`config.mk`:
```
export PLATFORM = ihp-sg13g2
export DESIGN_NAME = psg_voice_vca_mixer
export DESIGN_NICKNAME = d
export VERILOG_FILES = /design/src/rtl/psg_pkg.sv /design/src/rtl/psg_env_exp_rom.sv /design/src/rtl/psg_voice_vca_mixer.sv
export SDC_FILE = /design/constraint.sdc
export NUM_CORES = 1
export LEC_CHECK = 0
export BUFFER_PORTS_ARGS = -buffer_cell sg13g2_buf_4
export CORE_MARGIN = 25
export CORE_UTILIZATION = 28
export DETAILED_ROUTE_END_ITERATION = 6
export SLEW_MARGIN = 20
export SYNTH_ARGS = -nofsm -noshare
export SYNTH_HDL_FRONTEND = slang
export SYNTH_SLANG_ARGS = --single-unit
```
`constraint.sdc`:
```
create_clock -name clk -period 3.55 [get_ports clk]
set_input_delay 0.5325 -clock clk [delete_from_list [all_inputs] [get_ports clk]]
set_output_delay 0.5325 -clock clk [all_outputs]
set_load 0.1 [all_outputs]
```
`src/rtl/psg_pkg.sv`:
```
// Shared types and constants for the PSG voice VCA/mixer.
package psg_pkg;

    typedef enum logic [1:0] {
        IDLE  = 2'd0,
        RUN   = 2'd1,
        DRAIN = 2'd2,
        DONE  = 2'd3
    } vca_state_t;

    localparam int VCA_SHIFT = 12;
    localparam int ENV_W     = 8;
    localparam int VOL_W     = 4;

endpackage

```
`src/rtl/psg_env_exp_rom.sv`:
```
// Exponential envelope curve ROM: 0 -> 0, else round(255*2^((env-255)/32)).
// Only compiled when PSG_VCA_EXP_EN is defined; the table is folded at elaboration.
`ifdef PSG_VCA_EXP_EN
module psg_env_exp_rom (
    input  logic [7:0] addr_i,
    output logic [7:0] data_o
);

    function automatic longint isqrt(input longint v_in);
        longint v, res, b;
        v   = v_in;
        res = 0;
        b   = longint'(1) <<< 60;
        while (b > v) b = b >>> 2;
        while (b != 0) begin
            if (v >= res + b) begin
                v   = v - (res + b);
                res = (res >>> 1) + b;
            end else begin
                res = res >>> 1;
            end
            b = b >>> 2;
        end
        return res;
    endfunction

    // Q30 fixed point: 2^(-1/32) via five square roots of 0.5, then r powers and q halvings.
    function automatic logic [7:0] exp_val(input int a);
        longint c, f, y;
        int     d, q, r;
        if (a == 0) return 8'd0;
        d = 255 - a;
        q = d / 32;
        r = d % 32;
        c = longint'(1) <<< 29;
        for (int i = 0; i < 5; i++) c = isqrt(c <<< 30);
        f = longint'(1) <<< 30;
        for (int i = 0; i < r; i++) f = (f * c + (longint'(1) <<< 29)) >>> 30;
        y = (255 * f + (longint'(1) <<< (29 + q))) >>> (30 + q);
        return y[7:0];
    endfunction

    logic [7:0] rom [256];

    for (genvar a = 0; a < 256; a++) begin : g_rom
        localparam logic [7:0] VAL = exp_val(a);
        assign rom[a] = VAL;
    end

    assign data_o = rom[addr_i];

endmodule
`endif

```
`src/rtl/psg_voice_vca_mixer.sv`:
```
// Time-multiplexed voice VCA and mixer: sum of wave*env*vol per frame, saturated to OW bits.
// Define PSG_VCA_EXP_EN for the exponential envelope curve (ROM); default is linear.
module psg_voice_vca_mixer
    import psg_pkg::*;
#(
    parameter int NVOICE = 4,
    parameter int WW     = 12,
    parameter int OW     = 16
) (
    input  logic                     clk,
    input  logic                     rst,
    input  logic                     srst,
    input  logic                     tick,
    input  logic [NVOICE*WW-1:0]     wave,
    input  logic [NVOICE*ENV_W-1:0]  env,
    input  logic [NVOICE*VOL_W-1:0]  vol,
    input  logic [NVOICE-1:0]        mute,
    output logic signed [OW-1:0]     o,
    output logic                     o_valid,
    output logic                     busy,
    output logic                     o_overrun
);

    // state | meaning
    // IDLE  | waiting for tick; inputs snapshotted on accept
    // RUN   | issue one voice per cycle into S1
    // DRAIN | 3 cycles for S1..S3 and the accumulator to settle
    // DONE  | register saturated result, pulse o_valid

    localparam int VCW = $clog2(NVOICE);
    localparam int AW  = WW + VCW + 1;
    localparam int P1W = WW + ENV_W + 1;
    localparam int P2W = P1W + VOL_W + 1;
    localparam int TW  = P2W - VCA_SHIFT;
    localparam int SW  = AW + OW - WW;

    vca_state_t              state_q;
    logic [VCW-1:0]          vcnt_q;
    logic [1:0]              dcnt_q;

    logic signed [WW-1:0]    wave_q [NVOICE];
    logic [ENV_W-1:0]        env_q  [NVOICE];
    logic [VOL_W-1:0]        vol_q  [NVOICE];
    logic [NVOICE-1:0]       mute_q;

    logic                    s1_v_q, s2_v_q, s3_v_q;
    logic signed [WW-1:0]    s1_wave_q;
    logic [ENV_W-1:0]        s1_e_q;
    logic [VOL_W-1:0]        s1_vol_q, s2_vol_q;
    logic signed [P1W-1:0]   s2_p1_q;
    logic signed [TW-1:0]    s3_term_q;
    logic signed [AW-1:0]    acc_q;

    logic signed [OW-1:0]    o_q;
    logic                    o_valid_q, busy_q, overrun_q;

    logic [ENV_W-1:0]        env_cur, env_map, e_d;
    logic signed [P1W-1:0]   p1_d;
    logic signed [P2W-1:0]   p2_d;
    logic signed [TW-1:0]    term_d;
    logic signed [AW-1:0]    term_ext;
    logic signed [SW-1:0]    sh_d;
    logic signed [OW-1:0]    o_d;

`ifdef PSG_VCA_EXP_EN
    psg_env_exp_rom u_exp_rom (
        .addr_i (env_cur),
        .data_o (env_map)
    );
`else
    assign env_map = env_cur;
`endif

    always_comb begin
        env_cur  = env_q[vcnt_q];
        e_d      = mute_q[vcnt_q] ? '0 : env_map;
        p1_d     = P1W'(s1_wave_q) * P1W'($signed({1'b0, s1_e_q}));
        p2_d     = P2W'(s2_p1_q) * P2W'($signed({1'b0, s2_vol_q}));
        term_d   = $signed(p2_d[P2W-1:VCA_SHIFT]);
        term_ext = AW'(s3_term_q);
        sh_d     = SW'(acc_q) <<< (OW - WW);
        // In range only when all bits above the output sign bit match it.
        if ((&sh_d[SW-1:OW-1]) || ~(|sh_d[SW-1:OW-1])) begin
            o_d = sh_d[OW-1:0];
        end else if (sh_d[SW-1]) begin
            o_d = {1'b1, {(OW-1){1'b0}}};
        end else begin
            o_d = {1'b0, {(OW-1){1'b1}}};
        end
    end

    always_ff @(posedge clk) begin
        if (rst || srst) begin
            state_q   <= IDLE;
            vcnt_q    <= '0;
            dcnt_q    <= '0;
            for (int k = 0; k < NVOICE; k++) begin
                wave_q[k] <= '0;
                env_q[k]  <= '0;
                vol_q[k]  <= '0;
            end
            mute_q    <= '0;
            s1_v_q    <= 1'b0;
            s2_v_q    <= 1'b0;
            s3_v_q    <= 1'b0;
            s1_wave_q <= '0;
            s1_e_q    <= '0;
            s1_vol_q  <= '0;
            s2_vol_q  <= '0;
            s2_p1_q   <= '0;
            s3_term_q <= '0;
            acc_q     <= '0;
            o_q       <= '0;
            o_valid_q <= 1'b0;
            busy_q    <= 1'b0;
            overrun_q <= 1'b0;
        end else begin
            o_valid_q <= 1'b0;
            overrun_q <= tick && busy_q;
            s1_v_q    <= 1'b0;
            s2_v_q    <= s1_v_q;
            s2_p1_q   <= p1_d;
            s2_vol_q  <= s1_vol_q;
            s3_v_q    <= s2_v_q;
            s3_term_q <= term_d;
            if (s3_v_q) acc_q <= acc_q + term_ext;

            case (state_q)
                IDLE: begin
                    if (o_valid_q) busy_q <= 1'b0;
                    if (tick && !busy_q) begin
                        for (int k = 0; k < NVOICE; k++) begin
                            wave_q[k] <= $signed(wave[k*WW +: WW]);
                            env_q[k]  <= env[k*ENV_W +: ENV_W];
                            vol_q[k]  <= vol[k*VOL_W +: VOL_W];
                        end
                        mute_q  <= mute;
                        acc_q   <= '0;
                        vcnt_q  <= '0;
                        busy_q  <= 1'b1;
                        state_q <= RUN;
                    end
                end
                RUN: begin
                    s1_v_q    <= 1'b1;
                    s1_wave_q <= wave_q[vcnt_q];
                    s1_e_q    <= e_d;
                    s1_vol_q  <= vol_q[vcnt_q];
                    if (vcnt_q == VCW'(NVOICE - 1)) begin
                        dcnt_q  <= '0;
                        state_q <= DRAIN;
                    end else begin
                        vcnt_q <= vcnt_q + VCW'(1);
                    end
                end
                DRAIN: begin
                    if (dcnt_q == 2'd2) state_q <= DONE;
                    else                dcnt_q  <= dcnt_q + 2'd1;
                end
                DONE: begin
                    o_q       <= o_d;
                    o_valid_q <= 1'b1;
                    state_q   <= IDLE;
                end
                default: state_q <= IDLE;
            endcase
        end
    end

    assign o         = o_q;
    assign o_valid   = o_valid_q;
    assign busy      = busy_q;
    assign o_overrun = overrun_q;

endmodule
```
Yosys cells after proc, flatten, opt, wreduce, memory -nomap -nowiden --
Memories as Yosys holds them, arrays and structs flattened. A register that Yosys moved wholly into a read port is not among the register bits. Cells that the tools add are included.
Storage, ports and cells: flip-flop bits (word level) 94, latch bits 0, RAM bits 96, memory bits (read-only) 0, output and inout bits 19, word-level logic and storage cells 106, memories 3
Cells by class: $add $sub $neg 3, multiply operators 2, divide/modulo/power cells 0, magnitude comparators 1, equality and inequality tests 10, shifts and indexed selects 0, mux-type cells 42, bitwise gates (word level) 13, reduce and logical (&&, ||, !) cells 16
Memory list:
- wave_q | depth 4, width 12, read ports 1, clocked after Yosys merged registers in 1, wr ports 4, RTL line psg_voice_vca_mixer.sv:41 | logic signed [WW-1:0] wave_q [NVOICE];
- env_q | depth 4, width 8, read ports 1, clocked after Yosys merged registers in 1, wr ports 4, RTL line psg_voice_vca_mixer.sv:42 | logic [ENV_W-1:0] env_q [NVOICE];
- vol_q | depth 4, width 4, read ports 1, clocked after Yosys merged registers in 1, wr ports 4, RTL line psg_voice_vca_mixer.sv:43 | logic [VOL_W-1:0] vol_q [NVOICE];
Operators with widths (count):
- $mux W12 | 4
- $mux W15 | 3
- $mux W8 | 5
- $mux W16 | 2
- $mul A21 B5 Y26 | 1
- $mul A12 B9 Y21 | 1
- $mux W2 | 9
- $mux W4 | 4
- $add A15 B14 Y15 | 1
- $or A1 B1 Y1 | 12
- $mux W1 | 11
- $ne A2 B2 Y1 const B | 5
- $reduce_and A3 Y1 | 3
- $eq A2 B2 Y1 const B | 4
- $pmux W2 S2 | 2
- $pmux W2 S4 | 1
- $reduce_bool A2 Y1 | 3
- $add A2 B1 Y2 const B | 2
- $reduce_and A2 Y1 | 2
- $reduce_and A4 Y1 | 1
- $reduce_or A4 Y1 | 1
- $lt A2 B3 Y1 const B | 1
- $bmux W1 S2 | 1
- $eq A2 B1 Y1 const B | 1
- 5 further kinds | 7

Logic depth before layout (Yosys ltp) --
Gate-level depths: netlist (run 1).
depth after elaboration 7, depth in mapped cells 23, gate-level depth less buffers 16

Least setup slack after synthesis (run 1) --
No wires, ideal clock.
path type reg-to-reg, from reg s1_e_q[4], to reg s2_p1_q[18], library setup time 0.138 ns, arrival 2.457 ns, slack 0.955 ns, cell stages (with the launch flop) 19, path buffers 2, clock period less this slack 2.595 ns, path through dfrbpq_1 buf_16 nand2_1 xnor2_1 xnor2_1 xnor2_1 buf_2 a21o_1 a221oi_1 xnor2_1 a221oi_1 o21ai_1 a221oi_1 or3_2 and3_2 or4_1 nor3_2 nor3_2 a221oi_1
On the way: cells in the longest elaborated chain, start to end 1
RTL lines:
- from (decl) | RTL line psg_voice_vca_mixer.sv:48 | logic [ENV_W-1:0] s1_e_q;
- from (signal assigned) | RTL line psg_voice_vca_mixer.sv:107 | s1_e_q <= '0;
- from (signal assigned) | RTL line psg_voice_vca_mixer.sv:147 | s1_e_q <= e_d;
- $mul A12 B9 Y21 | RTL line psg_voice_vca_mixer.sv:77 | p1_d = P1W'(s1_wave_q) * P1W'($signed({1'b0, s1_e_q}));
- to (signal assigned) | RTL line psg_voice_vca_mixer.sv:122 | s2_p1_q <= p1_d;
- to (decl) | RTL line psg_voice_vca_mixer.sv:50 | logic signed [P1W-1:0] s2_p1_q;
Every way passes these cells. A chain may end at the register's enable or synchronous reset.

Worst setup path after layout (run 1) --
from reg s2_p1_q[5], to reg s3_term_q[10]
On the way: cells in the longest elaborated chain, start to end 1
RTL lines:
- $mul A21 B5 Y26 | RTL line psg_voice_vca_mixer.sv:78 | p2_d = P2W'(s2_p1_q) * P2W'($signed({1'b0, s2_vol_q}));
- to (signal assigned) | RTL line psg_voice_vca_mixer.sv:125 | s3_term_q <= term_d;
- to (decl) | RTL line psg_voice_vca_mixer.sv:51 | logic signed [TW-1:0] s3_term_q;
Every way passes these cells.

==> metrics.md, run 1 <==
| Metric | Value |
|---|---|
| Setup Viol. Count Final | 0 |
| Core area | 0.112 mm2 |
| Critical Path RT | between 3 and 4 ns |
| Worst setup EP type | register |
| DIE HEIGHT | between 300 and 400 um |
| Max cap viols | 0 |
| Post-CTS Setup Inserts | 0 |
| DR vias | 15700 |
| Clock Path Buffers | 3 |
| CTS sink count | 203 |
| Post-route ant nets | 0 |
| Slew @ Worst Pin | 0.569 ns |
| Crit path DAT | around 3.3 ns |
| Placer congestion estimate | 0.511 |
| TritonCTS clock tree | done |
| Sequential cell area | 0.00994 mm2 |
| Multi-input gate area | 0.0188 mm2 |
| Warnings, synthesis | 1 |
| GRT Resource Usage Total | 5.12% |
| P per Cell Area | 156 mW/mm2 |
| CP Cell Sequence | buf_1 -> nand3b_1 -> a22oi_1 -> xor2_1 -> xnor2_1 -> xor2_1 -> mux2_1 -> or2_1 -> a21oi_1 -> a221oi_1 -> a22oi_1 -> a21oi_2 -> a221oi_1 -> a21o_1 -> a21oi_1 -> a21oi_1 -> mux2_1 |
| Fillers | 7549 |
| Tap Cells | 0 |
| Routed WL per cell | 22.1 um |
| Die area | 0.150 mm2 |
| Clk pin slew, worst setup/hold paths | 0.02 ns |
| Share of cells above drive strength 1 | 6.97% |
| Yosys cell types | 39 |
| Root buffer cell | buf_16 |
| DR pass1 iterations | 5 |
| Startpoint types | register |
| Cells after Synth | 2393 |
| Synth Flop Type | dfrbpq_1 |
| CP max stage delay | 0.34 ns |
| Slowest stage cell on the critical path | a221oi_1 |
| Residual DRC | 0 |
| Max Fclk | 0.317 GHz |
| Final global-route overflow total | 0 |
| Crit share post-route | 88.8% |
| Status | completed |
| Initial antenna violation count | 0 |
| Clk_skew | 0.0177 ns |
| Worst-skew pair later-pin latency | 0.26 ns |
| Leakage power | 4920 nW |
| Layout Nets | 2799 |
| Die Wd | between 300 and 400 um |
| Diodes inserted | 0 |
| Post-DP HPWL | ~50000 um |
| Post-Route WL | around 60000 um |
| Fin Hold WS | 0.255 ns |
| CP dominant cell by count | a21oi_1 |
| Worst IR Drop VDD | 0.00666 V |
| Initial Util | 28.5% |
| Worst hold path type | register to register |
| PortBufs | 122 |
| Largest net degree at the start of global routing | 9 |
| # rows | between 80 and 90 |
| CTS resizes | 0 |
| Max-slew violation count | 0 |
| Slew HR | between 70 and 80% |
| 1st-iter DRT viols | 729 |
| Seq cells post-synth | 203 |
| Area grow syn2layout | 10.9% |
| RSZ-0062 raised after global routing | no |
| Vias per cell | 5.83 |
| Sequential area share after synthesis | 31.1% |
| # H-tree levels | 2 |
| Global-route wire length before repair | 96600 um |
| Max-fanout violation count | 0 |
| Final TNS setup | 0 ns |
| Crit Path Max Fanout | 8 |
| Post-CTS Hold Buffers | 0 |
| # IOs | roughly 120 |
| CTS Buf Count | 31 |
| WS Path Type | register to register |
| Number of global-route vias before repair | around 16000 |
| Fin crit period | 3.15 ns |
| Mapped cell area | 0.0319 mm2 |
| Fin. Hold Viols | 0 |
| Post-Syn Area per Cell | 13.3 um2 |
worst max-delay path, delay by kind of cell, from the launching register on:
kind                      cells  cell delay [ns]
AOI/OAI and AO/OA             9             1.55
xor gates and xnor gates      3             0.54
buffers and inverters         1             0.14
DFF                           1             0.22
muxes                         2             0.36
and+or+nand+nor               2             0.22
registers in the layout, summed over array words and instances (netlist names), 2 cells and up, named ones only:
name and cells:
env_q 32, s3_term_q 13, wave_q 48, s2_vol_q 4, s1_vol_q 4, mute_q 4, acc_q 15, vcnt_q 2
state_q 2, s2_p1_q 20, s1_wave_q 12, s1_e_q 8, vol_q 16, dcnt_q 2, o 13
through the flow:
step	std cells	worst slack, ns	total power (W)	instance area, um2	util [%]
CTS	2696	0.394	0.00554	35400	31.6
global placement	2662	0.475	0.00343	33900	30.2
floorplan	2595	0.955	0.00332	33400	-
detailed placement	2662	0.406	0.00343	33900	30.2
finish	2696	0.399	0.00551	35400	31.6
global route	2696	0.116	0.00565	35400	31.6
cell usage in the layout (no fill, tap or decap), drive strengths merged:
cell type and count:
nand4 37, xnor2 185, and4 6, or2 40
mux2 25, nand2 497, dfrbpq 203, xor2 58
or3 14, o21ai 167, nand3b 25, nor2 169
a221oi 25, buf 363, inv 57, nand2b 41
nor3 47, nand3 39, and2 68, mux4 25
a21o 40, nor4 11, and3 16, or4 1
nor2b 22, tiehi 203, a21oi 246, a22oi 66
cells in the mapped netlist (13+ instances only):
cell type  number  area, um2
nor2b_1        22        200
nor2_1        168       1220
xnor2_1       185       2690
nand3_1        39        354
o21ai_1       167       1520
inv_1          57        310
buf_1         170       1230
nand2_1       488       3540
nand2b_1       41        372
buf_2          37        336
buf_4          26        377
buf_8          20        472
a21o_1         40        508
and2_1         68        617
nand3b_1       25        318
nor3_1         44        399
a21oi_1       244       2210
dfrbpq_1      203       9940
or2_1          40        363
xor2_1         58        842
mux2_1         25        454
nand4_1        37        403
mux4_1         25        953
a22oi_1        66        716
a221oi_1       25        363
or3_1          13        165
final timing paths:
kind / start / endpoint / slack (ns) / cells after the start
worst max-delay path: s2_p1_q[5] / s3_term_q[10] / 0.40 / 17
worst min-delay path: s1_v_q / s2_v_q / 0.25 / 1
worst max register to register: s2_p1_q[5] / s3_term_q[10] / 0.40 / 17
worst min register to register: s1_v_q / s2_v_q / 0.25 / 1
layer usage:
| layer | track usage, % | up-vias | wire length, um |
|---|---|---|---|
| Metal4 | 0 | 2 | 1160 |
| Metal5 | 0 | - | 1 |
| Metal2 | 12.3 | 6901 | 31400 |
| Metal1 | - | 8571 | - |
| Metal3 | 8.54 | 232 | 27000 |
final cells by class:
type                       count  share of cell area [%]
timing repair buffer         329                    9.30
inverter                      57                   0.876
clock buffer                  34                    4.36
sequential                   203                    28.1
tie                          203                    4.16
multi-input combinational   1870                    53.2
kinds of logic after synthesis:
kind of cell	count (synthesis)	synth area share, %
and+or+nand+nor	1033	26.8
AOI/OAI and AO/OA	544	16.7
buffers and inverters	319	9.83
xor gates and xnor gates	243	11.0
DFF	203	31.1
muxes	50	4.40
other	1	0.0227
power breakdown:
| group | switching [W] | internal [W] |
|---|---|---|
| registers | 0.0000147 | 0.00315 |
| logic | 0.000137 | 0.000107 |
| clock network | 0.000710 | 0.00139 |
(Power assumes the default switching activity.)
==> run 2, diff against run 1 <==
Settings changed: SYNTH_HIERARCHICAL from default to 1.
==> run 2 against run 1 <==
Die area shrank 1.3%. Hold slack gained 0.0027 ns. Cell count shrank 0.63%. Maximum frequency grew 0.46%. Critical endpoint is now s2_p1_q[18]. Largest power group unchanged.
==> metrics.md, run 2 <==
| Metric | Value |
|---|---|
| Status | completed |
| Post-route ant nets | 0 |
| Leakage power | between 4000 and 5000 nW |
| Sw Ratio | 15.4% |
| Max-fanout violation count | 0 |
| Largest Register | wave_q |
| Die Wd | roughly 390 um |
| Placer congestion estimate | 0.521 |
| # rows | 88 |
| Slew HR | 78.5% |
| Worst setup EP type | register |
| Die area | 0.148 mm2 |
| Residual DRC | 0 |
| Clk_skew | 0.00671 ns |
| Max-slew violation count | 0 |
| Global-route wire length before repair | 96200 um |
| Setup Viol. Count Final | 0 |
| Clk pin slew, worst setup/hold paths | around 0.030 ns |
| Tap Cells | 0 |
| DIE HEIGHT | ~390 um |
| Worst-skew pair later-pin latency | about 0.26 ns |
| Synth top area share | 31.6% |
| Largest net degree at the start of global routing | 9 |
| PortBufs | about 120 |
| Max cap viols | 0 |
| Initial antenna violation count | 0 |
| Crit path DAT | ~3.3 ns |
| Fin crit period | between 3 and 4 ns |
| Fin Hold WS | approximately 0.26 ns |
| Routed WL per cell | ~22 um |
| CTS sink count | 203 |
| Sw power | 0.000843 W |
| Reg2reg start | s1_e_q[4] |
| Post-Route WL | around 60000 um |
| # IOs | 123 |
| RSZ-0062 raised after global routing | no |
| CTS resizes | 0 |
| Root buffer cell | buf_16 |
| Worst IR Drop VDD | 0.00487 V |
| Min-delay src | s2_v_q |
| Number of global-route vias before repair | 15700 |
| Crit Path Max Fanout | 8 |
| Slew @ Worst Pin | about 0.54 ns |
| Startpoint types | register |
| Share of cells above drive strength 1 | 6.46% |
| Post-DP HPWL | 49200 um |
| Clk network pwr share | 38.0% |
| Vias per cell | between 5 and 6 |
| Post-CTS Setup Inserts | 0 |
| Initial Util | 28.3% |
| Clock Path Buffers | 3 |
| Pre-CTS setup slack | 0.431 ns |
| Endpoint with the worst hold slack | s3_v_q |
| GRT Resource Usage Total | 5.19% |
| DR vias | 15600 |
| Top cells by count, synth | 511 x nand2_1, 229 x a21oi_1, 203 x dfrbpq_1 |
| Layout Nets | around 2800 |
| Area leader, netlist | dfrbpq_1 |
| Area grow syn2layout | 11.7% |
| Final TNS setup | 0 ns |
| WS Path Type | register to register |
| FF-to-FF path depth | 19 |
| Post-Syn Area per Cell | roughly 13 um2 |
| Hold Crit Depth | 1 |
| Seq cells post-synth | slightly above 200 |
| 1st-iter DRT viols | between 600 and 700 |
| # H-tree levels | 2 |
| Sequential share of power | 57.6% |
| Area contributors post-synth | dfrbpq_1 32%, nand2_1 12%, xnor2_1 7.7% |
| Largest registers | wave_q: 48 flops, env_q: 32 flops, s2_p1_q: 20 flops |
| Core area | roughly 0.11 mm2 |
| Max reg flops | 48 |
| TritonCTS clock tree | done |
| Post-CTS Hold Buffers | 0 |
| Critical Path RT | between 3 and 4 ns |
| CTS Buf Count | 31 |
| DR pass1 iterations | 5 |
| Final global-route overflow total | 0 |
| Most frequent cell after synthesis | nand2_1 |
| Worst r2r dst | s2_p1_q[18] |
| Cells after Synth | 2381 |
| Setup WS post-layout | 0.413 ns |
| Warnings, synthesis | 3 |
| Crit share post-route | 88.4% |
| P per Cell Area | 156 mW/mm2 |
| R2r setup slk | 0.41 ns |
| Yosys cell types | 37 |
| Most common cell after layout, fill and taps aside | nand2_1 |
| Most frequent cells in the layout | 511 x nand2_1, 229 x a21oi_1, 203 x dfrbpq_1, 203 x tiehi, 187 x buf_1 |
| Max Fclk | 0.319 GHz |
| Diodes inserted | 0 |
| Fin. Hold Viols | 0 |
| Combinational share of power | 4.4% |
| Worst hold path type | register to register |
| Internal power | 0.00465 W |
| Synth Flop Type | dfrbpq_1 |
| Mapped cell area | 0.0315 mm2 |
| Sequential area share after synthesis | 31.6% |
[run 2: changes by cell type in the layout (fill, tap and decap cells not counted), moves of 10 or more]
cell / before / now
xnor2_1: 185 / 167
nor2_1: 168 / 158
nand2_1: 488 / 511
xor2_1: 58 / 71
buf_1: 197 / 187
a21oi_1: 244 / 229
o21ai_1: 167 / 183
[run 2: worst max-delay path: stages, from the launching register on]
cell and delay, ns:
dfrbpq_1 0.28, buf_1 0.17, buf_1 0.19, buf_1 0.14, nand2_1 0.11, xnor2_1 0.14
xnor2_1 0.21, xor2_1 0.26, xnor2_1 0.15, xnor2_1 0.20, a21oi_1 0.12, o21ai_1 0.14
nand2_2 0.09, nor2_1 0.10, o21ai_1 0.09, a21oi_1 0.11, nand3_1 0.15, a221oi_1 0.20
or3_1 0.13, a21oi_2 0.05
[run 2: kinds of logic (layout without fill, tap and decap cells)]
kind of cell | after synthesis | after routing | share of synthesized area (%)
AND/OR/NAND/NOR | 1044 | 1044 | 27.4
AO/OA/AOI/OAI | 541 | 541 | 16.9
buffers and inverters | 309 | 405 | 8.91
XOR/XNOR | 238 | 238 | 11.0
flip-flops | 203 | 203 | 31.6
multiplexers | 45 | 45 | 4.18
other | 1 | 203 | 0.0231
[run 2: through the flow]
step	instance area (um2)	instances	total power [W]	utilization [%]
floorplan	32900	2583	0.00332	-
global placement	33600	2645	0.00343	30.2
detailed placement	33600	2645	0.00343	30.2
CTS	35100	2679	0.00553	31.6
global route	35100	2679	0.00565	31.6
finish	35100	2679	0.00549	31.6
[run 2: how the worst max path moves through the flow]
stage / startpoint / endpoint / slack, ns
floorplan: s1_e_q[3] / s2_p1_q[14] / 0.97
global placement: s1_e_q[4] / s2_p1_q[18] / 0.53
detailed placement: s1_e_q[4] / s2_p1_q[18] / 0.43
CTS: s1_e_q[4] / s2_p1_q[18] / 0.43
global route: s1_e_q[4] / s2_p1_q[18] / 0.12
finish: s1_e_q[4] / s2_p1_q[18] / 0.41
[run 2: final cells by class]
cell class,instances,area [um2]
inverter,59,323
clock buffer,34,1540
fill,7561,76100
tie,203,1470
timing repair buffer,312,3160
multi-input combinational,1868,18700
sequential,203,9940
[run 2: routing by layer]
metal / wire length [um] / global-route usage [%] / up-vias
Metal1: - / - / 8498
Metal2: 32200 / 12.7 / 6911
Metal3: 26600 / 8.46 / 205
Metal4: 1210 / 0.0481 / 2
Metal5: 19 / 0 / -
[run 2: power groups by stage]
stage | clock, W | sequential (W) | combinational, W
6_report | 0.00209 | 0.00316 | 0.000244
3_5_place_dp | 0 | 0.00319 | 0.000244
5_1_grt | 0.00221 | 0.00316 | 0.000275
2_1_floorplan | 0 | 0.00318 | 0.000133
4_1_cts | 0.00212 | 0.00316 | 0.000245
3_3_place_gp | 0 | 0.00319 | 0.000243
==> run 3, diff against run 2 <==
Settings changed: RECOVER_POWER from default to 25.
==> run 3 against run 2 <==
Non-clock buffer count unchanged. Utilization down 0.13 points. Clock power is essentially flat. Via count about the same. Power is essentially flat. Largest cell class unchanged. Routed wire length up 0.13%. First-iteration DRC count grew 6.3%. Hold slack about the same. Maximum frequency grew 0.12%. Critical path depth is the same. Highest routed layer is now Metal4. Die area did not move. Critical path type unchanged.
==> metrics.md, run 3 (synthesis gave the netlist of run 2 again) <==
| Metric | Value |
|---|---|
| Status | completed |
| Post-CTS Setup Inserts | 0 |
| Clk pin slew, worst setup/hold paths | approximately 0.030 ns |
| Total Power | 0.00549 W |
| 1st-iter DRT viols | 743 |
| Most frequent cells in the layout | 511 x nand2_1, 229 x a21oi_1, 208 x buf_1, 203 x dfrbpq_1, 203 x tiehi |
| FF-to-FF path depth | 19 |
| CP Cell Sequence | buf_1 -> buf_1 -> buf_1 -> nand2_1 -> xnor2_1 -> xnor2_1 -> xor2_1 -> xnor2_1 -> xnor2_1 -> a21oi_1 -> o21ai_1 -> nand2_2 -> nor2_1 -> o21ai_1 -> a21oi_1 -> nand3_1 -> a221oi_1 -> or3_1 -> a21oi_2 |
| DR pass1 iterations | 5 |
| Vias per cell | 5.83 |
| Metal3 Use GR | about 8.5% |
| Max-fanout violation count | 0 |
| Final Non-Filler Cells | 2679 |
| RSZ-0062 raised after global routing | no |
| Crit Path Max Fanout | 8 |
| R2r setup slk | 0.42 ns |
| Crit path DAT | 3.27 ns |
| Grt Metal2 use | 12.7% |
| Diodes inserted | 0 |
| Post-CTS Hold Buffers | 0 |
| CTS sink count | around 200 |
| Number of cells after detailed placement | 2645 |
| Max cap viols | 0 |
| Die Wd | 385 um |
| Area grow syn2layout | 11.2% |
| Die area | 0.148 mm2 |
| Worst r2r dst | s2_p1_q[18] |
| Largest registers | wave_q: 48 flops, env_q: 32 flops, s2_p1_q: 20 flops |
| Final TNS setup | 0 ns |
| Hold Crit Depth | 1 |
| Global-route track usage on Metal4 | 0.0481% |
| Worst setup EP type | register |
| CTS Buf Count | 31 |
| Startpoint types | register |
| Endpoint with the worst hold slack | s2_v_q |
| Largest Register | wave_q |
| Root buffer cell | buf_16 |
| TritonCTS clock tree | done |
| Global-route wire length before repair | between 90000 and 100000 um |
| Reg2reg start | s1_e_q[4] |
| WS Path Type | register to register |
| DIE HEIGHT | 385 um |
| # IOs | 123 |
| CTS resizes | 0 |
| GRT Resource Usage Total | 5.19% |
| Min-delay src | s1_v_q |
| Layout Nets | about 2800 |
| Fin. Hold Viols | 0 |
| CP dominant cell by count | xnor2_1 |
| Worst hold path type | register to register |
| Number of global-route vias before repair | 15700 |
| Placer congestion estimate | between 0.5 and 0.6 |
| Share of cells above drive strength 1 | 5.64% |
| Clk_skew | a little over 0.007 ns |
| Most common cell after layout, fill and taps aside | nand2_1 |
| Leakage power | roughly 4900 nW |
| Worst IR Drop VDD | 0.00490 V |
| PortBufs | 122 |
| Slowest stage cell on the critical path | dfrbpq_1 |
| CP max stage delay | 0.28 ns |
| Slew @ Worst Pin | 0.531 ns |
| Max Fclk | between 0.3 and 0.4 GHz |
| Critical Path RT | about 3.7 ns |
| Routed WL per cell | 22.4 um |
| Setup Viol. Count Final | 0 |
| # rows | 88 |
| Post-Route WL | 60100 um |
| Core area | 0.111 mm2 |
| Utilization after layout | a little under a third |
| Fillers | 7574 |
| Top Usage Layer GRT | Metal2 |
| Clock Path Buffers | 3 |
| Initial antenna violation count | 0 |
| P per Cell Area | about 160 mW/mm2 |
| Tap Cells | 0 |
| # H-tree levels | 2 |
| DR vias | 15600 |
| Residual DRC | 0 |
| Max-slew violation count | 0 |
| Final global-route overflow total | 0 |
| Post-route ant nets | 0 |
| Post-DP HPWL | 49200 um |
| Initial Util | 28.3% |
| Fin crit period | 3.13 ns |
| Crit share post-route | roughly nine tenths |
| Slew HR | 78.8% |
| Max reg flops | 48 |
| Worst-skew pair later-pin latency | 0.26 ns |
| Largest net degree at the start of global routing | 9 |
[run 3: cell types whose count changed in the layout (fill, tap and decap cells not counted)]
| cell | before | now |
|---|---|---|
| buf_1 | 187 | 208 |
| buf_2 | 3 | 2 |
| buf_4 | 122 | 101 |
| dlygate4sd2_1 | 0 | 1 |
[run 3: power breakdown]
| part | total (W) | switching (W) | internal [W] |
|---|---|---|---|
| Clock | 0.00209 | 0.000691 | 0.00139 |
| Combinational | 0.000243 | 0.000137 | 0.000106 |
| Sequential | 0.00316 | 0.0000155 | 0.00315 |
[run 3: how the worst max path moves through the flow]
stage	from	depth (start not counted)	to	slack [ns]
floorplan	s1_e_q[3]	19	s2_p1_q[14]	0.97
global placement	s1_e_q[4]	19	s2_p1_q[18]	0.53
detailed placement	s1_e_q[4]	19	s2_p1_q[18]	0.43
CTS	s1_e_q[4]	19	s2_p1_q[18]	0.43
global route	s1_e_q[4]	19	s2_p1_q[18]	0.12
finish	s1_e_q[4]	19	s2_p1_q[18]	0.42
[run 3: routing by layer]
metal,vias to the layer above,wire [um]
Metal3,212,26600
Metal4,0,1200
Metal5,-,0
Metal2,6902,32200
Metal1,8495,-
[run 3: metrics by stage]
step                instance area, um2  setup WS (ns)  hold WS (ns)
finish                           35000          0.417         0.257
global route                     35000          0.121         0.266
CTS                              35100          0.432         0.261
detailed placement               33600          0.431         0.252
global placement                 33600          0.533         0.247
floorplan                        32900          0.969         0.244
[run 3: area by class of cell]
cell class	count	area [um2]	share of cell area, %
clock buffers	34	1540	4.41
tie cells	203	1470	4.21
multi-input cells	1868	18700	53.4
repair buffers	312	3010	8.60
flip-flops and latches	203	9940	28.4
inverters	59	323	0.923
[run 3: critical path, delay by kind of cell (launching register included)]
family / cells / cell delay (ns)
simple gates: 5 / 0.58
buf+inv: 3 / 0.50
compound gates: 6 / 0.71
xor+xnor: 5 / 0.96
flops: 1 / 0.28
